The PDK used here is ASAP7 with modified .lib files: the timing, capacitance and power values were changed, while the .lef, .gds and wire RC files are unchanged. All results below are for the modified .lib, and differ from what the original PDK gives.

<file path="src/rtl/alu_pkg.sv">
// Shared opcode and FSM definitions for the sequential ALU.
package alu_pkg;

  localparam logic [2:0] OP_ADD = 3'b000;
  localparam logic [2:0] OP_SUB = 3'b001;
  localparam logic [2:0] OP_AND = 3'b010;
  localparam logic [2:0] OP_OR  = 3'b011;
  localparam logic [2:0] OP_XOR = 3'b100;
  localparam logic [2:0] OP_NOT = 3'b101;
  localparam logic [2:0] OP_SHL = 3'b110;
  localparam logic [2:0] OP_MUL = 3'b111;

  typedef enum logic {
    ST_IDLE = 1'b0,
    ST_MUL  = 1'b1
  } state_t;

endpackage

</file>
<file path="src/rtl/alu_mul_seq.sv">
// Shift-add unsigned multiplier: one partial product per cycle for WIDTH cycles.
module alu_mul_seq #(
  parameter int unsigned WIDTH = 8
) (
  input  logic                 clk,
  input  logic                 rst,
  input  logic                 start,
  input  logic [WIDTH-1:0]     a,
  input  logic [WIDTH-1:0]     b,
  output logic                 busy,
  output logic                 done,
  output logic [2*WIDTH-1:0]   product
);

  localparam int unsigned CW = $clog2(WIDTH);

  logic [2*WIDTH-1:0] mcand_q;
  logic [2*WIDTH-1:0] acc_q;
  logic [2*WIDTH-1:0] acc_next;
  logic [WIDTH-1:0]   mplier_q;
  logic [CW-1:0]      cnt_q;

  // product exposes the accumulator including the current iteration, so the
  // final value is usable on the same edge that completes the last step
  assign acc_next = mplier_q[0] ? acc_q + mcand_q : acc_q;
  assign product  = acc_next;
  assign done     = busy && (cnt_q == CW'(WIDTH - 1));

  always_ff @(posedge clk) begin
    if (rst) begin
      busy     <= 1'b0;
      cnt_q    <= '0;
      acc_q    <= '0;
      mcand_q  <= '0;
      mplier_q <= '0;
    end else if (busy) begin
      acc_q    <= acc_next;
      mcand_q  <= mcand_q << 1;
      mplier_q <= mplier_q >> 1;
      cnt_q    <= cnt_q + 1'b1;
      if (done) busy <= 1'b0;
    end else if (start) begin
      busy     <= 1'b1;
      cnt_q    <= '0;
      acc_q    <= '0;
      mcand_q  <= {{WIDTH{1'b0}}, a};
      mplier_q <= b;
    end
  end

endmodule

</file>
<file path="src/rtl/alu_seq.sv">
// Registered ALU with valid/ready handshakes and a multi-cycle multiply.
// Optional ALU_STICKY_OVF_EN adds a sticky overflow output cleared only by rst.
module alu_seq
  import alu_pkg::*;
#(
  parameter int unsigned WIDTH = 8
) (
  input  logic             clk,
  input  logic             rst,
  input  logic             in_valid,
  output logic             in_ready,
  input  logic [2:0]       alusel,
  input  logic [WIDTH-1:0] aluin_a,
  input  logic [WIDTH-1:0] aluin_b,
  output logic             out_valid,
  input  logic             out_ready,
  output logic [WIDTH-1:0] y,
  output logic             nf,
  output logic             zf,
  output logic             cf,
  output logic             ovf
`ifdef ALU_STICKY_OVF_EN
  ,
  output logic             ovf_sticky
`endif
);

  state_t state_q, state_d;

  logic               accept, mul_start, res_load;
  logic               mul_busy, mul_done;
  logic [2*WIDTH-1:0] mul_p;
  logic [WIDTH:0]     sum, diff, shl;
  logic [WIDTH-1:0]   alu_y, next_y;
  logic               alu_c, alu_v, next_c, next_v;

  assign in_ready  = (state_q == ST_IDLE) && !mul_busy && (!out_valid || out_ready);
  assign accept    = in_valid && in_ready;
  assign mul_start = accept && (alusel == OP_MUL);
  assign res_load  = (accept && (alusel != OP_MUL)) || mul_done;

  alu_mul_seq #(.WIDTH(WIDTH)) u_mul (
    .clk     (clk),
    .rst     (rst),
    .start   (mul_start),
    .a       (aluin_a),
    .b       (aluin_b),
    .busy    (mul_busy),
    .done    (mul_done),
    .product (mul_p)
  );

  always_ff @(posedge clk) begin
    if (rst) state_q <= ST_IDLE;
    else     state_q <= state_d;
  end

  always_comb begin
    state_d = state_q;
    case (state_q)
      ST_IDLE: if (mul_start) state_d = ST_MUL;
      ST_MUL:  if (mul_done)  state_d = ST_IDLE;
      default: state_d = ST_IDLE;
    endcase
  end

  always_comb begin
    sum   = {1'b0, aluin_a} + {1'b0, aluin_b};
    diff  = {1'b0, aluin_a} - {1'b0, aluin_b};
    // the extra top bit catches the last bit shifted out; over-range shifts give zero
    shl   = {1'b0, aluin_a} << aluin_b;
    alu_y = '0;
    alu_c = 1'b0;
    alu_v = 1'b0;
    case (alusel)
      OP_ADD: begin
        alu_y = sum[WIDTH-1:0];
        alu_c = sum[WIDTH];
        alu_v = (aluin_a[WIDTH-1] == aluin_b[WIDTH-1]) && (sum[WIDTH-1] != aluin_a[WIDTH-1]);
      end
      OP_SUB: begin
        alu_y = diff[WIDTH-1:0];
        alu_c = diff[WIDTH];
        alu_v = (aluin_a[WIDTH-1] != aluin_b[WIDTH-1]) && (diff[WIDTH-1] != aluin_a[WIDTH-1]);
      end
      OP_AND: alu_y = aluin_a & aluin_b;
      OP_OR:  alu_y = aluin_a | aluin_b;
      OP_XOR: alu_y = aluin_a ^ aluin_b;
      OP_NOT: alu_y = ~aluin_a;
      OP_SHL: begin
        alu_y = shl[WIDTH-1:0];
        alu_c = shl[WIDTH];
      end
      default: ;
    endcase
  end

  assign next_y = mul_done ? mul_p[WIDTH-1:0] : alu_y;
  assign next_c = mul_done ? (|mul_p[2*WIDTH-1:WIDTH]) : alu_c;
  assign next_v = mul_done ? (|mul_p[2*WIDTH-1:WIDTH]) : alu_v;

  always_ff @(posedge clk) begin
    if (rst) begin
      out_valid <= 1'b0;
      y         <= '0;
      nf        <= 1'b0;
      zf        <= 1'b0;
      cf        <= 1'b0;
      ovf       <= 1'b0;
    end else if (res_load) begin
      out_valid <= 1'b1;
      y         <= next_y;
      nf        <= next_y[WIDTH-1];
      zf        <= (next_y == '0);
      cf        <= next_c;
      ovf       <= next_v;
    end else if (out_ready) begin
      out_valid <= 1'b0;
    end
  end

`ifdef ALU_STICKY_OVF_EN
  always_ff @(posedge clk) begin
    if (rst)                    ovf_sticky <= 1'b0;
    else if (res_load && next_v) ovf_sticky <= 1'b1;
  end
`endif

endmodule

</file>
<file path="config.mk">
export PLATFORM = asap7
export DESIGN_NAME = alu_seq
export DESIGN_NICKNAME = d
export VERILOG_FILES = /design/src/rtl/alu_pkg.sv /design/src/rtl/alu_mul_seq.sv /design/src/rtl/alu_seq.sv
export SDC_FILE = /design/constraint.sdc
export NUM_CORES = 1
export LEC_CHECK = 0
export BUFFER_PORTS_ARGS = -buffer_cell BUFx2_ASAP7_75t_R
export CAP_MARGIN = 10
export CORE_MARGIN = 2.5
export CORE_UTILIZATION = 62
export CORNER = TC
export CTS_CLUSTER_DIAMETER = 10
export DETAILED_ROUTE_END_ITERATION = 16
export PLACE_DENSITY_LB_ADDON = 0.12
export SKIP_CTS_REPAIR_TIMING = 1
export SLEW_MARGIN = 25
export SYNTH_ARGS = -nofsm -noshare
export SYNTH_HDL_FRONTEND = slang
export SYNTH_SLANG_ARGS = --single-unit
export TC_NLDM_LIB_FILES = /design/modified/asap7sc7p5t_AO_RVT_TT_nldm_211120.lib /design/modified/asap7sc7p5t_INVBUF_RVT_TT_nldm_220122.lib /design/modified/asap7sc7p5t_OA_RVT_TT_nldm_211120.lib /design/modified/asap7sc7p5t_SIMPLE_RVT_TT_nldm_211120.lib /design/modified/asap7sc7p5t_SEQ_RVT_TT_nldm_220123.lib
</file>
<file path="constraint.sdc">
# times in ps, capacitances in fF
create_clock -name clk -period 832 [get_ports clk]
set_input_delay 166.4 -clock clk [delete_from_list [all_inputs] [get_ports clk]]
set_output_delay 166.4 -clock clk [all_outputs]
set_load 0.5 [all_outputs]
</file>
<file path="asap7_excerpts/config.mk">
# Some lines of asap7/config.mk
# A value set with ?= is a default, which the design's own settings replace.
export DONT_USE_CELLS          = *x1p*_ASAP7* *xp*_ASAP7*
export DONT_USE_CELLS          += SDF* ICG*
export IO_PLACER_H             ?= M4
export IO_PLACER_V             ?= M5
export PLACE_DENSITY ?= 0.60
export MIN_ROUTING_LAYER       ?= M2
export MIN_CLK_ROUTING_LAYER   ?= M4
export MAX_ROUTING_LAYER       ?= M7
</file>
<file path="asap7_excerpts/tech.lef">
# Some lines of asap7/lef/asap7_tech_1x_201209.lef
LAYER M1
  TYPE ROUTING ;
  DIRECTION VERTICAL ;
  PITCH 0.036 ;
  WIDTH 0.018 ;
END M1
LAYER M2
  TYPE ROUTING ;
  DIRECTION HORIZONTAL ;
  WIDTH 0.018 ;
  PITCH 0.045 0.036 ;
END M2
LAYER M3
  TYPE ROUTING ;
  DIRECTION VERTICAL ;
  PITCH 0.036 ;
  WIDTH 0.018 ;
END M3
LAYER M4
  TYPE ROUTING ;
  DIRECTION HORIZONTAL ;
  PITCH 0.048 ;
  WIDTH 0.024 ;
END M4
LAYER M5
  TYPE ROUTING ;
  DIRECTION VERTICAL ;
  PITCH 0.048 ;
  WIDTH 0.024 ;
END M5
LAYER M6
  TYPE ROUTING ;
  DIRECTION HORIZONTAL ;
  PITCH 0.064 ;
  WIDTH 0.032 ;
END M6
LAYER M7
  TYPE ROUTING ;
  DIRECTION VERTICAL ;
  PITCH 0.064 ;
  WIDTH 0.032 ;
  TYPE ROUTING ;
  DIRECTION VERTICAL ;
END M7
# Some lines of asap7/lef/asap7sc7p5t_28_R_1x_220121a.lef
SITE asap7sc7p5t
  CLASS CORE ;
  SIZE 0.054 BY 0.270 ;
END asap7sc7p5t
</file>
<file path="asap7_excerpts/setRC.tcl">
# Some lines of asap7/setRC.tcl
# Resistance in kohm and capacitance in fF, per um of wire. Final timing uses extracted values instead.
set_layer_rc -layer M2 -resistance 4.62311E-02 -capacitance 1.84542E-01
set_layer_rc -layer M3 -resistance 3.63251E-02 -capacitance 1.53955E-01
set_layer_rc -layer M4 -resistance 2.03083E-02 -capacitance 1.89434E-01
set_layer_rc -layer M5 -resistance 1.93005E-02 -capacitance 1.71593E-01
set_layer_rc -layer M6 -resistance 1.18619E-02 -capacitance 1.76146E-01
set_layer_rc -layer M7 -resistance 1.25311E-02 -capacitance 1.47030E-01
set_wire_rc -signal -resistance 3.23151E-02 -capacitance 1.73323E-01
set_wire_rc -clock -resistance 5.13971E-02 -capacitance 1.44549E-01
</file>
<file path="asap7_excerpts/modified/cells.lib">
/* modified .lib (not the original values) */
/* An excerpt, not the whole library; the values are the modified ones that the flow read. Cells:
   for some kinds of gate, the type with the most instances after synthesis of the first run. It
   also covers part of the worst setup path after layout of the first run. Some of that path's arcs
   have their delay table, with only the index points near the path's slews and loads. Where several
   tables fit an arc's edges, the slowest sets its delay; tables that set no delay on this path are
   left out. The other tables are samples, cut to their first index points. All files have the units
   and conditions of the first. Everything else is left out. */
/* /design/modified/asap7sc7p5t_AO_RVT_TT_nldm_211120.lib (modified) */
library (asap7sc7p5t_AO_RVT_TT_nldm_211120) {
  delay_model : table_lookup;
  capacitive_load_unit (1,ff);
  leakage_power_unit : "1pW";
  time_unit : "1ps";
  voltage_unit : "1V";
  nom_voltage : 0.7;
  lu_table_template (delay_template_7x7_x1) {
    variable_1 : input_net_transition;
    variable_2 : total_output_net_capacitance;
  }
  cell (AO21x1_ASAP7_75t_R) {
    area : 0.08748;
    leakage_power () {
      value : 120.12;
    }
    pin (Y) {
      direction : output;
      function : "(A1 * A2) + (B)";
      timing () {
        related_pin : "A2";
        timing_sense : positive_unate;
        timing_type : combinational;
        cell_fall (delay_template_7x7_x1) {
          index_1 ("10, 20, 40");
          index_2 ("0.72, 1.44");
          values ( \
            "31.091, 35.7117", \
            "35.7081, 40.3161", \
            "43.2624, 48.0683" \
          );
        }
      }
    }
    pin (A1) {
      direction : input;
      capacitance : 0.44482;
    }
    pin (A2) {
      direction : input;
      capacitance : 0.456016;
    }
    pin (B) {
      direction : input;
      capacitance : 0.45659;
    }
  }
}
/* /design/modified/asap7sc7p5t_INVBUF_RVT_TT_nldm_220122.lib (modified) */
library (asap7sc7p5t_INVBUF_RVT_TT_nldm_211120) {
  lu_table_template (delay_template_7x7_x1) {
    variable_1 : input_net_transition;
    variable_2 : total_output_net_capacitance;
  }
  cell (BUFx2_ASAP7_75t_R) {
    area : 0.0729;
    leakage_power () {
      value : 121.419;
    }
    pin (Y) {
      direction : output;
      function : "A";
      timing () {
        related_pin : "A";
        timing_sense : positive_unate;
        timing_type : combinational;
        cell_rise (delay_template_7x7_x1) {
          index_1 ("5, 10");
          index_2 ("2.88, 5.76");
          values ( \
            "29.5124, 38.2198", \
            "32.0016, 40.8685" \
          );
        }
      }
    }
    pin (A) {
      direction : input;
      capacitance : 0.411395;
    }
  }
  cell (INVx1_ASAP7_75t_R) {
    area : 0.04374;
    leakage_power () {
      value : 60.879;
    }
    pin (Y) {
      direction : output;
      function : "!A";
      timing () {
        related_pin : "A";
        timing_sense : negative_unate;
        timing_type : combinational;
        cell_fall (delay_template_7x7_x1) {
          index_1 ("10, 20, 40, 80");
          index_2 ("0.72, 1.44, 2.88");
          values ( \
            "11.9552, 15.7474, 22.997", \
            "15.6645, 20.7302, 28.5226", \
            "20.567, 27.625, 38.104", \
            "26.9041, 36.7627, 51.4547" \
          );
        }
      }
    }
    pin (A) {
      direction : input;
      capacitance : 0.545537;
    }
  }
}
/* /design/modified/asap7sc7p5t_OA_RVT_TT_nldm_211120.lib (modified) */
library (asap7sc7p5t_OA_RVT_TT_nldm_211120) {
  lu_table_template (delay_template_7x7_x1) {
    variable_1 : input_net_transition;
    variable_2 : total_output_net_capacitance;
  }
  power_lut_template (power_template_7x7_x1) {
    variable_1 : input_transition_time;
    variable_2 : total_output_net_capacitance;
  }
  cell (OA211x2_ASAP7_75t_R) {
    area : 0.11664;
    pin (Y) {
      direction : output;
      function : "(A1 * B * C) + (A2 * B * C)";
      timing () {
        related_pin : "B";
        timing_sense : positive_unate;
        timing_type : combinational;
        when : "(A1 * !A2 * C)";
        cell_rise (delay_template_7x7_x1) {
          index_1 ("20, 40, 80");
          index_2 ("1.44, 2.88, 5.76");
          values ( \
            "47.3547, 53.7717, 64.4908", \
            "54.6766, 60.9753, 71.7555", \
            "64.9859, 71.604, 82.5387" \
          );
        }
      }
    }
    pin (A1) {
      direction : input;
      capacitance : 0.47833;
    }
    pin (A2) {
      direction : input;
      capacitance : 0.50657;
    }
    pin (B) {
      direction : input;
      capacitance : 0.385936;
    }
    pin (C) {
      direction : input;
      capacitance : 0.396365;
    }
  }
  cell (OA21x2_ASAP7_75t_R) {
    area : 0.10206;
    leakage_power () {
      value : 188.491;
    }
    pin (Y) {
      direction : output;
      function : "(A1 * B) + (A2 * B)";
      internal_power () {
        related_pin : "B";
        when : "(!A1 * A2)";
        rise_power (power_template_7x7_x1) {
          index_1 ("5, 10");
          index_2 ("1.44, 2.88, 5.76");
          values ( \
            "0.157901, 0.165532, 0.173274", \
            "0.154535, 0.161936, 0.169875" \
          );
        }
      }
    }
    pin (A1) {
      direction : input;
      capacitance : 0.54359;
    }
    pin (A2) {
      direction : input;
      capacitance : 0.573193;
    }
    pin (B) {
      direction : input;
      capacitance : 0.561201;
    }
  }
}
/* /design/modified/asap7sc7p5t_SIMPLE_RVT_TT_nldm_211120.lib (modified) */
library (asap7sc7p5t_SIMPLE_RVT_TT_nldm_211120) {
  lu_table_template (delay_template_7x7_x1) {
    variable_1 : input_net_transition;
    variable_2 : total_output_net_capacitance;
  }
  power_lut_template (power_template_7x7_x1) {
    variable_1 : input_transition_time;
    variable_2 : total_output_net_capacitance;
  }
  cell (AND3x1_ASAP7_75t_R) {
    area : 0.08748;
    leakage_power () {
      value : 63.4788;
    }
    pin (Y) {
      direction : output;
      function : "(A * B * C)";
    }
    pin (A) {
      direction : input;
      capacitance : 0.460009;
    }
    pin (B) {
      direction : input;
      capacitance : 0.431352;
    }
    pin (C) {
      direction : input;
      capacitance : 0.430786;
    }
  }
  cell (AND4x1_ASAP7_75t_R) {
    area : 0.10206;
    pin (Y) {
      direction : output;
      function : "(A * B * C * D)";
      timing () {
        related_pin : "A";
        timing_sense : positive_unate;
        timing_type : combinational;
        cell_rise (delay_template_7x7_x1) {
          index_1 ("20, 40");
          index_2 ("0.72, 1.44, 2.88");
          values ( \
            "28.661, 32.5876, 39.2166", \
            "33.5782, 37.5644, 44.1985" \
          );
        }
      }
    }
    pin (A) {
      direction : input;
      capacitance : 0.463804;
    }
    pin (B) {
      direction : input;
      capacitance : 0.430966;
    }
    pin (C) {
      direction : input;
      capacitance : 0.428457;
    }
    pin (D) {
      direction : input;
      capacitance : 0.442868;
    }
  }
  cell (FAx1_ASAP7_75t_R) {
    area : 0.20412;
    pin (CON) {
      direction : output;
      function : "(!A * !B) + (!A * !CI) + (!B * !CI)";
    }
    pin (SN) {
      direction : output;
      function : "(A * B * !CI) + (A * !B * CI) + (!A * B * CI) + (!A * !B * !CI)";
      timing () {
        related_pin : "CON";
        timing_sense : negative_unate;
        timing_type : combinational_fall;
        when : "(A * B * !CI)";
        cell_fall (delay_template_7x7_x1) {
          index_1 ("40, 80, 160");
          index_2 ("0.72, 1.44, 2.88");
          values ( \
            "19.7495, 25.0286, 33.4936", \
            "25.727, 32.9922, 44.3377", \
            "33.2747, 43.1566, 58.9952" \
          );
        }
      }
    }
    pin (A) {
      direction : input;
      capacitance : 1.35195;
    }
    pin (B) {
      direction : input;
      capacitance : 1.47757;
    }
    pin (CI) {
      direction : input;
      capacitance : 1.1059;
    }
  }
  cell (MAJx2_ASAP7_75t_R) {
    area : 0.13122;
    leakage_power () {
      value : 192.708;
    }
    pin (Y) {
      direction : output;
      function : "(A * B) + (A * C) + (B * C)";
    }
    pin (A) {
      direction : input;
      capacitance : 0.442237;
    }
    pin (B) {
      direction : input;
      capacitance : 0.834505;
    }
    pin (C) {
      direction : input;
      capacitance : 0.709667;
    }
  }
  cell (NAND2x1_ASAP7_75t_R) {
    area : 0.08748;
    leakage_power () {
      value : 66.6019;
    }
    pin (Y) {
      direction : output;
      function : "(!A) + (!B)";
      timing () {
        related_pin : "A";
        timing_sense : negative_unate;
        timing_type : combinational;
        cell_rise (delay_template_7x7_x1) {
          index_1 ("5, 10");
          index_2 ("0.72, 1.44");
          values ( \
            "11.7261, 15.0757", \
            "13.6645, 17.124" \
          );
        }
      }
    }
    pin (A) {
      direction : input;
      capacitance : 0.821852;
    }
    pin (B) {
      direction : input;
      capacitance : 0.821975;
    }
  }
  cell (NOR2x1_ASAP7_75t_R) {
    area : 0.08748;
    leakage_power () {
      value : 76.3184;
    }
    pin (Y) {
      direction : output;
      function : "(!A * !B)";
      timing () {
        related_pin : "A";
        timing_sense : negative_unate;
        timing_type : combinational;
        cell_rise (delay_template_7x7_x1) {
          index_1 ("5, 10");
          index_2 ("0.72, 1.44");
          values ( \
            "14.2441, 18.55", \
            "16.5517, 20.8917" \
          );
        }
      }
    }
    pin (A) {
      direction : input;
      capacitance : 0.921251;
    }
    pin (B) {
      direction : input;
      capacitance : 0.935806;
    }
  }
  cell (OR3x1_ASAP7_75t_R) {
    area : 0.08748;
    leakage_power () {
      value : 91.8714;
    }
    pin (Y) {
      direction : output;
      function : "(A) + (B) + (C)";
      timing () {
        related_pin : "A";
        timing_sense : positive_unate;
        timing_type : combinational;
        cell_rise (delay_template_7x7_x1) {
          index_1 ("5, 10");
          index_2 ("0.72, 1.44, 2.88");
          values ( \
            "18.4935, 22.7473, 30.8312", \
            "20.8228, 25.0685, 33.1651" \
          );
        }
      }
    }
    pin (A) {
      direction : input;
      capacitance : 0.544188;
    }
    pin (B) {
      direction : input;
      capacitance : 0.508817;
    }
    pin (C) {
      direction : input;
      capacitance : 0.50908;
    }
  }
  cell (XNOR2x2_ASAP7_75t_R) {
    area : 0.16038;
    leakage_power () {
      value : 288.575;
    }
    pin (Y) {
      direction : output;
      function : "(A * B) + (!A * !B)";
      timing () {
        related_pin : "A";
        timing_sense : positive_unate;
        timing_type : combinational;
        when : "B";
        cell_rise (delay_template_7x7_x1) {
          index_1 ("5, 10, 20");
          index_2 ("1.44, 2.88, 5.76");
          values ( \
            "19.4394, 22.72, 28.354", \
            "20.4643, 23.7446, 29.3796", \
            "22.46, 25.7294, 31.3435" \
          );
        }
      }
      internal_power () {
        related_pin : "B";
        when : "!A";
        rise_power (power_template_7x7_x1) {
          index_1 ("5, 10");
          index_2 ("1.44, 2.88, 5.76");
          values ( \
            "0.66598, 0.676639, 0.687114", \
            "0.660596, 0.670813, 0.680904" \
          );
        }
      }
    }
    pin (A) {
      direction : input;
      capacitance : 0.826757;
    }
    pin (B) {
      direction : input;
      capacitance : 0.799296;
    }
  }
}
/* /design/modified/asap7sc7p5t_SEQ_RVT_TT_nldm_220123.lib (modified) */
library (asap7sc7p5t_SEQ_RVT_TT_nldm_220123) {
  lu_table_template (delay_template_7x7) {
    variable_1 : input_net_transition;
    variable_2 : total_output_net_capacitance;
  }
  power_lut_template (passive_power_template_7x1) {
    variable_1 : input_transition_time;
  }
  cell (DFFHQNx1_ASAP7_75t_R) {
    area : 0.2916;
    leakage_power () {
      value : 153.924;
    }
    pin (QN) {
      direction : output;
      function : "IQN";
      timing () {
        related_pin : "CLK";
        timing_sense : non_unate;
        timing_type : rising_edge;
        cell_rise (delay_template_7x7) {
          index_1 ("5, 10");
          index_2 ("0.72, 1.44");
          values ( \
            "70.3284, 77.6377", \
            "72.9169, 80.2345" \
          );
        }
      }
    }
    pin (CLK) {
      direction : input;
      capacitance : 0.41302;
      internal_power () {
        when : "(!D * !QN)";
        fall_power (passive_power_template_7x1) {
          index_1 ("5, 10");
          values ( \
            "0.728773, 0.724414" \
          );
        }
      }
    }
    pin (D) {
      direction : input;
      capacitance : 0.486175;
    }
    ff (IQN,IQNN) {
      clocked_on : "CLK";
      next_state : "!D";
    }
  }
}
</file>
The following results are with the modified .lib, not the original.
## Word level (Yosys, flattened, before mapping)

Index checks and enable logic that the tools add are counted.

- Register bits after elaboration: 58
- Latch bits: 0
- RAM bits: 0
- Bits in read-only memories: 0
- Output and inout port bits: 14
- Memories kept: 0

- Add/sub/neg operators: 4
- $mul: 0
- Div/mod/pow operators: 0
- Order comparisons: 0
- Equal/unequal tests: 13
- Shift-type cells: 1
- Muxes and demuxes: 21
- Bitwise operators: 5
- Reduce and logical (&&, ||, !) cells: 18

Operator list:

| operator | number |
|---|---|
| 16-bit 2-to-1 mux | 5 |
| 8-bit case mux with 7 select lines | 1 |
| 16-bit adder | 1 |
| 3-bit equality test (second input constant) | 5 |
| 7-bit 2-to-1 mux | 2 |
| 8-bit by 8-bit adder with 9-bit output | 1 |
| 8-bit by 8-bit << shifter with 9-bit output | 1 |
| 8-bit by 8-bit subtractor with 9-bit output | 1 |
| 8-bit bitwise AND | 1 |
| 1-bit logical AND | 8 |
| 8-bit logical NOT | 1 |
| 8-bit 2-to-1 mux | 1 |
| 8-bit NOT | 1 |
| 8-bit OR | 1 |
| 8-bit OR reduction | 1 |
| 8-bit XOR | 1 |
| 1-bit 2-to-1 mux | 7 |
| 3-bit by 2-bit equality test with 1-bit output (second input constant) | 2 |
| 3-bit 2-to-1 mux | 2 |
| 1-bit case mux with 2 select lines | 2 |
| 2-bit nonzero test | 2 |
| 3-bit by 1-bit adder with 3-bit output (second input constant) | 1 |
| 3-bit by 1-bit equality test with 1-bit output (second input constant) | 1 |
| 3-bit logical NOT | 1 |
| 8 further kinds | 12 |

## Longest topological paths before layout

Gate-level depths: netlist of the first run.

- Depth in word-level cells: 7
- Mapped depth: 18
- Mapped depth without buffers: 16

## Cells and area by module

A second synthesis of the first run with hierarchy kept.

- Cell total of the unflattened synthesis: 792
- Area, all modules: 93.297 um2

By module, submodules not included:

| module | times used | cells an instance | area each (um2) | seq. area each (um2) |
|---|---|---|---|---|
| alu_mul_seq | 1 | 449 | 56.920 | 12.830 |
| alu_seq | 1 | 343 | 36.377 | 3.791 |

## Least setup slack after synthesis of the first run

No wires, ideal clock.

- Path kind: in2reg
- Start point: in aluin_b[0]
- End point: reg zf
- Setup time: 29.9 ps
- Arrival: 760.9 ps
- Data required time: 802.1 ps
- Slack: 41.2 ps
- Cell stages on the path: 18
- Buffers on the path: 3
- Cells stage by stage: BUFx2 > BUFx2 > AND2x2 > FAx1 > INVx1 > MAJx2 > MAJx2 > MAJx2 > MAJx2 > FAx1 > AO21x1 > AO21x1 > AOI21x1 > OA211x2 > AO21x1 > AND4x1 > AO32x1 > BUFx2

- Cells in the longest elaborated chain, start to end: 4

RTL lines:

| item | RTL line | source |
|---|---|---|
| from (decl) | alu_seq.sv:14 | `input logic [WIDTH-1:0] aluin_b,` |
| 8-bit by 8-bit subtractor with 9-bit output, or another cell as far along | alu_seq.sv:69 | `diff = {1'b0, aluin_a} - {1'b0, aluin_b};` |
| 8-bit case mux with 7 select lines (*) | alu_seq.sv:75 | `case (alusel)` |
| 8-bit 2-to-1 mux (*) | alu_seq.sv:98 | `assign next_y = mul_done ? mul_p[WIDTH-1:0] : alu_y;` |
| 8-bit logical NOT (*) | alu_seq.sv:114 | `zf <= (next_y == '0);` |
| to (signal assigned) | alu_seq.sv:114 |  |
| to (decl) | alu_seq.sv:19 | `output logic zf,` |

Every way passes the cells marked *; elsewhere a longest branch is shown, timed or not.
A chain may end at the register's enable or synchronous reset.

## Worst setup path in the final report of the first run

- Start point: in aluin_a[0]
- End point: reg zf

- Cells in the longest elaborated chain, start to end: 4

RTL lines:

| item | RTL line | source |
|---|---|---|
| from (decl) | alu_seq.sv:13 | `input logic [WIDTH-1:0] aluin_a,` |
| 8-bit by 8-bit subtractor with 9-bit output, or another cell as far along | alu_seq.sv:69 |  |
| 8-bit case mux with 7 select lines (*) | alu_seq.sv:75 |  |
| 8-bit 2-to-1 mux (*) | alu_seq.sv:98 |  |
| 8-bit logical NOT (*) | alu_seq.sv:114 |  |

Marked as above.

## Use of the excerpt's cells after synthesis of the first run

Instances and area:

| cell | number | area of all instances (um2) |
|---|---|---|
| DFFHQNx1 | 57 | 16.621 |
| OA21x2 | 57 | 5.817 |
| INVx1 | 57 | 2.493 |
| BUFx2 | 56 | 4.082 |
| NOR2x1 | 53 | 4.636 |
| OR3x1 | 48 | 4.199 |
| NAND2x1 | 38 | 3.324 |
| AND3x1 | 37 | 3.237 |
| XNOR2x2 | 29 | 4.651 |
| OA211x2 | 28 | 3.266 |
| AO21x1 | 25 | 2.187 |
| MAJx2 | 19 | 2.493 |
| FAx1 | 6 | 1.225 |
| AND4x1 | 5 | 0.510 |
| types not in the excerpt (32) | 195 | 24.305 |
| all cells | 710 | 83.048 |

## Cell delays on the worst setup path of the routed design of the first run

Loads are pin plus wire capacitance. Wire resistance can move a delay away from a plain table lookup.

- Path kind: in2reg
- Arrival at the input port: 166.4 ps

Arcs:

| cell | timing arc | edge in and out | wire delay to the input (ps) | slew at the input (ps) | fanout | load capacitance (fF) | arc delay (ps) | output arrival (ps) |
|---|---|---|---|---|---|---|---|---|
| BUFx2 | A to Y | rise to rise | 0.0 | 0.1 | 7 | 5.22 | 33.6 | 200.1 |
| INVx1 | A to Y | rise to fall | 0.7 | 39.7 | 3 | 1.96 | 31.2 | 232.0 |
| AND2x2 | A to Y | fall to fall | 0.1 | 35.7 | 1 | 1.33 | 28.8 | 260.9 |
| FAx1 | CI to CON | fall to rise | 0.1 | 9.7 | 1 | 0.59 | 20.4 | 281.5 |
| INVx1 | A to Y | rise to fall | 0.0 | 45.2 | 2 | 2.06 | 33.5 | 315.0 |
| MAJx2 | C to Y | fall to fall | 0.1 | 38.6 | 1 | 0.91 | 37.9 | 353.1 |
| MAJx2 | C to Y | fall to fall | 0.1 | 12.2 | 2 | 1.88 | 32.8 | 386.0 |
| MAJx2 | C to Y | fall to fall | 0.2 | 15.8 | 1 | 1.02 | 31.7 | 417.9 |
| MAJx2 | C to Y | fall to fall | 0.1 | 12.4 | 1 | 1.27 | 31.3 | 449.2 |
| FAx1 | CI to CON | fall to rise | 0.1 | 13.3 | 4 | 2.88 | 41.3 | 490.7 |
| FAx1 | CON to SN | rise to fall | 0.0 | 77.7 | 1 | 0.53 | 23.5 | 514.2 |
| AO21x1 | A2 to Y | fall to fall | 0.0 | 32.1 | 1 | 0.49 | 38.8 | 553.0 |
| AO21x1 | A2 to Y | fall to fall | 0.0 | 13.7 | 1 | 0.96 | 34.3 | 587.4 |
| AOI21x1 | A2 to Y | fall to rise | 0.1 | 17.7 | 1 | 0.48 | 19.1 | 606.5 |
| OA211x2 | B to Y | rise to rise | 0.0 | 34.6 | 1 | 0.52 | 48.6 | 655.2 |
| AO21x1 | B to Y | rise to rise | 0.0 | 17.2 | 2 | 1.42 | 31.6 | 686.8 |
| AND4x1 | A to Y | rise to rise | 0.1 | 30.0 | 1 | 0.50 | 29.9 | 716.9 |
| AO32x1 | B2 to Y | rise to rise | 0.0 | 12.9 | 1 | 0.60 | 36.4 | 753.3 |

- Arrival: 753.4 ps
- Data required time: 902.2 ps
- Slack: 148.8 ps

The following results are with the modified .lib, not the original.
==> metrics.txt, run 1 <==
first-pass GRT wire length=approximately 2900 um; hold depth=1; CP Capture Type=flip-flop; drt wl/cell=between 2 and 2.5 um; fmax=1460 MHz; reg2reg end=cf; DR iter-0 viols=210; post-synthesis average cell area=~0.12 sq um; XOR/XNOR Fraction of Synth Area=0.0869; die width=about 17 um; Core Box Area=roughly 130 sq um; Synth async-reset ratio=0; DRT Wirelength=around 1800 um; Fin. Hold Viols=0; Leakage=0.0724 uW; Routability Congestion=0.570; adder-cell share of the synthesized area=0.0448; Buf/Inv on CP=3; minimum clock period=683 ps; number of distinct library cells after synthesis=46; Initial Utilization=0.637; outcome=finished, final reports clean; Top delay family on crit path=adder cells; Remaining Overflow, GRT=0; most repeated library cell on the critical path=MAJx2; Cells after Synth=between 700 and 800; die area=about 270 sq um; fin. max-slew vios=0; Inserted Diodes=0; sequential area share after synthesis=0.200; TNS Setup=0 ps; Req. time, crit path=around 900 ps; post-synth top area cell=DFFHQNx1; Row Count=42; FF/Latch Area=16.6 sq um; total CTS buffers=9; crit-path max cell delay=65 ps; port bufs=36; top_reg_cell synth=DFFHQNx1; Crit Path Class=input pin to flip-flop; final worst clock skew=5.43 ps; Simple-Gate Fraction of Synth Area=0.290; placed wire-length estimate=1330 um; largest net degree at the start of global routing=41; Worst slew margin=0.342; CP cell instances=BUFx2 > INVx1 > AND2x2 > FAx1 > INVx1 > MAJx2 > MAJx2 > MAJx2 > MAJx2 > FAx1 > AO21x1 > AO21x1 > AOI21x1 > OA211x2 > AO21x1 > AND4x1 > AO32x1; Via Count=between 6,000 and 7,000; drt pass-1 iters=4; Post-Route Utilization=0.649; crit-path max FO=7; Skew-Pair Late Insertion Delay=93 ps; worst flop-to-flop path startpoint=u_mul.mcand_q[1]; Warnings, synthesis=1; synthesized area=around 83 sq um; fin crit share=0.821; Hold Path Sink=u_mul.mplier_q[0]; CTS tree=built; post-synth net total=about 740; maximum VDD drop=1.06 mV; Area Growth Syn to Fin=1.88%; hold_sp=u_mul.mplier_q[1]; Post-route DRC=0; CTS clk-pin slew, worst paths=approximately 30 ps; Power Density=about 2700 mW/mm^2; R2R cell count=11; vias in the first global route=roughly 5,600; CTS root buf=BUFx4; Synth area leaders=DFFHQNx1 20%, OA21x2 7.0%, XNOR2x2 5.6%, NOR2x1 5.6%, OR3x1 5.1%; Setup WS pre-CTS=between 50 and 60 ps; critical path's slowest cell=FAx1; Routed Antenna Nets=0; Yosys reg bits=between 50 and 60; RSZ-0062 raised after global routing=no; largest family of logic cells by synthesized area=simple AND/OR/NAND/NOR gates; H-tree levels=3; clk buf depth=2; share of layout cells above drive strength 1=0.413; I/O pin cnt=37; Fillers=about 690; # setup viols final=0; share of the synthesized area in the top cell type=0.200; setup slack after layout=around 150 ps; arrival time at the worst endpoint=roughly 750 ps; Worst Tran Pin Value=between 200 and 250 ps; Die Height=16.6 um; MaxCap Viol Count=0; vias per cell=8.12; Compound-Gate Fraction of Synth Area=0.276; Min-Delay Path Class=flip-flop to flip-flop; multi-input logic area=57.9 sq um; FF-to-FF setup slack=around 150 ps; number of clock sinks=57; Final Net Count=between 700 and 800; GRT Total Usage=0.0769; Startpoint Class=input pin
registers in the layout, summed over array words and instances, names as in the netlist:
register        count
u_mul.acc_q        16
u_mul.mcand_q      16
u_mul.mplier_q      8
y                   8
u_mul.cnt_q         3
cf                  1
out_valid           1
ovf                 1
state_q             1
u_mul.busy          1
zf                  1
report_power, final:
group	internal, uW	leakage (uW)	switching, uW	total, uW
combinational	28.5	0.0620	25.5	54.1
sequential	106	0.00844	1.68	108
clock	28.9	0.00193	33.6	62.5
total	164	0.0724	60.8	225
cells in the mapped netlist, types with 2 or more instances:
master	number
OR4x1	12
NOR2x1	53
AO221x1	8
BUFx4f	9
AND3x1	37
AOI21x1	11
OA22x2	9
AO211x2	2
AOI221x1	2
FAx1	6
AO21x1	25
OA211x2	28
BUFx6f	4
OA31x2	2
OR2x2	22
AOI22x1	4
BUFx2	56
BUFx3	2
DFFHQNx1	57
OAI21x1	12
OR5x1	5
XNOR2x2	29
AO32x1	7
XOR2x2	16
AO22x1	2
MAJx2	19
AND2x2	33
NAND3x1	2
AOI211x1	12
AND5x1	4
OR3x1	48
OAI22x1	5
OA21x2	57
AND4x1	5
NAND2x1	38
INVx1	57
routing by layer:
layer | global-route usage | vias to the layer above | routed length, um
M5 | 0.0181 | 0 | 50
M2 | 0.175 | 3462 | 666
M4 | 0.0254 | 54 | 189
M1 | - | 2427 | -
M7 | 0 | - | 0
M3 | 0.153 | 420 | 875
M6 | 0 | 0 | 0
worst max-delay path by stage:
stage                           from  to  slack [ps]  cells past startpoint
floorplan                 aluin_b[0]  zf          41                     18
global placement          aluin_a[0]  zf          67                     17
detailed placement        aluin_a[0]  zf          54                     17
CTS                 u_mul.mcand_q[1]  cf         149                     11
global route        u_mul.mcand_q[1]  cf         129                     11
finish                    aluin_a[0]  zf         149                     17
cell type report:
class                      instances  area share
clock buffer                       9      0.0109
clock inverter                     7     0.00793
inverter                          57      0.0296
multi-input combinational        524       0.685
sequential                        57       0.197
tap                               84      0.0290
timing repair buffer              46      0.0414
layout by cell type, fill, tap and decap left out, drive strengths merged, types with 3 or more instances in the layout:
master / netlist / layout
INV: 57 / 64
OA21: 57 / 57
DFFHQN: 57 / 57
BUF: 72 / 55
NOR2: 53 / 53
OR3: 50 / 50
NAND2: 38 / 38
AND3: 38 / 38
AND2: 33 / 33
XNOR2: 29 / 29
OA211: 28 / 28
AO21: 26 / 26
OR2: 22 / 22
MAJ: 19 / 19
XOR2: 16 / 16
OR4: 12 / 12
OAI21: 12 / 12
AOI211: 12 / 12
AOI21: 11 / 11
OA22: 9 / 9
AO221: 8 / 8
AO32: 7 / 7
FA: 6 / 6
OAI22: 5 / 5
OR5: 5 / 5
AND4: 5 / 5
AOI22: 4 / 4
AND5: 4 / 4
AO22: 3 / 3
cell families after synthesis:
logic type,count (synthesis)
simple gates,264
compound gates,190
buf+inv,129
flops,57
xor+xnor,45
fa+ha+maj,25
through the flow:
step	total power, uW	instances	area [sq um]	hold slack, ps
after floorplan	160	710	83.0	85.2
after global placement	166	768	83.0	88.1
after detailed placement	167	768	83.0	90.2
after CTS	225	784	84.6	87.5
after global routing	231	784	84.6	91.0
final	225	784	84.6	86.1
No activity file was read; power rests on OpenSTA's default activity.
==> run 2, diff against run 1 <==
Settings changed: CORE_UTILIZATION 62 to 56.
Clock period 832 ps to 570 ps, I/O delays scaled along.
The following results are with the modified .lib, not the original.
==> metrics.txt, run 2 (same netlist as run 1, synthesis figures left out) <==
Hold WS=about 60 ps; share of layout cells above drive strength 1=0.494; Fillers=between 800 and 900; sequential share of power=0.465; CTS root buf=BUFx4; GRT Total Usage=0.0775; H-tree levels=3; crit-path max cell delay=99 ps; most frequent cells in the layout=112 x BUFx3, 57 x OA21x2, 56 x DFFHQNx1; fin. max-slew vios=0; Area Growth Syn to Fin=14.0%; first-pass GRT wire length=3040 um; die area=295 sq um; DRT Wirelength=~1900 um; setup slack after layout=-60.2 ps; arrival time at the worst endpoint=approximately 700 ps; Post-route DRC=0; Initial Utilization=0.578; sw power=85.0 uW; Power Density=approximately 3600 mW/mm^2; critical path's slowest cell=DFFHQNx1; Req. time, crit path=between 600 and 700 ps; port bufs=36; Fin. Hold Viols=0; Routability Congestion=0.583; most repeated library cell on the critical path=OR5x1; vias in the first global route=a little over 6,000; CP Capture Type=flip-flop; # setup viols final=2; Final Cell Area=around 95 sq um; P_int=roughly 250 uW; combinational share of power=0.274; CP cell instances=AO22x2 > NOR3x2 > OA21x2 > OA21x2 > OR5x1 > OA211x2 > OR5x1 > OR5x1 > OA211x2; Leakage=a little under 0.09 uW; TNS Setup=-72.2 ps; Largest regs=u_mul.acc_q: 16 flops, u_mul.mcand_q: 16 flops; drt wl/cell=approximately 2.2 um; Die Height=17.2 um; Post-Route Utilization=0.659; number of clock sinks=57; fin crit share=1.11; RSZ-0062 raised after global routing=yes; commonest non-fill, non-tap cell in the layout=BUFx3; Top delay family on crit path=compound AO/OA/AOI/OAI gates; Routed Antenna Nets=0; vias per cell=7.67; clk buf depth=2; violated checks=negative setup slack; CTS tree=built; minimum clock period=~630 ps; final worst clock skew=between 5 and 6 ps; maximum VDD drop=1.30 mV; Worst slew margin=0.526; CTS clk-pin slew, worst paths=around 28 ps; I/O pin cnt=37; DR iter-0 viols=about 190; Final Net Count=roughly 830; outcome=finished with violations; Net Sw Frac=0.251; placed wire-length estimate=roughly 1500 um; Inserted Diodes=0; Core Box Area=about 140 sq um; drt pass-1 iters=4; Crit Path Class=flip-flop to flip-flop; crit-path max FO=4; Via Count=slightly below 7,000; die width=approximately 17 um; Buf/Inv on CP=0; MaxCap Viol Count=0; Startpoint Class=flip-flop; fmax=~1600 MHz; Min-Delay Path Class=input pin to flip-flop; Remaining Overflow, GRT=0; largest net degree at the start of global routing=38; Worst Tran Pin Value=between 150 and 200 ps; clock network power share=0.261; total CTS buffers=9; Skew-Pair Late Insertion Delay=about 90 ps; Placed Area=92.9 sq um; Row Count=between 40 and 50
-- run 2: worst reg2reg max path, stage by stage (launching register included) --
cell,delay (ps)
DFFHQNx1,99
AO22x2,61
NOR3x2,31
OA21x2,51
OA21x2,44
OR5x1,65
OA211x2,59
OR5x1,71
OR5x1,77
OA211x2,67
-- run 2: layer usage --
metal  vias up  track usage  wire length, um
M1        2645            -                -
M2        3790        0.177              724
M3         407        0.162              982
M4          36       0.0180              194
M5           0       0.0138               33
M6           0            0                0
M7           -            0                0
-- run 2: per-stage QoR --
step / worst slack [ps] / std cells / total power (uW)
after global placement: -88.2 / 878 / 255
after detailed placement: -93.9 / 878 / 256
after CTS: -60.9 / 894 / 339
after global routing: -71.4 / 897 / 347
final: -60.2 / 897 / 339
after floorplan: -128 / 710 / 235
-- run 2: worst paths after layout --
kind                                          end  slack (ps)  cells after the start               from
worst max-delay path                           cf         -60                      9   u_mul.mcand_q[1]
worst min-delay path                    out_valid          61                      3          out_ready
worst max register to register                 cf         -60                      9   u_mul.mcand_q[1]
worst min register to register  u_mul.mplier_q[3]          84                      1  u_mul.mplier_q[4]
-- run 2: power groups by stage --
stage	clock network (uW)	logic, uW	registers (uW)
after global placement	0	91.1	164
after global routing	93.5	96.4	158
after floorplan	0	71.3	164
after CTS	89.7	92.2	157
final	88.6	92.7	157
after detailed placement	0	92.0	164
-- run 2: cell type report --
type	count	area (sq um)	area share
Clock buffer	11	1.15	0.0122
Tap cell	88	2.57	0.0271
Clock inverter	5	0.350	0.00370
Multi-Input combinational cell	524	58.0	0.612
Timing Repair Buffer	155	13.4	0.142
Sequential cell	57	16.6	0.176
Inverter	57	2.55	0.0269
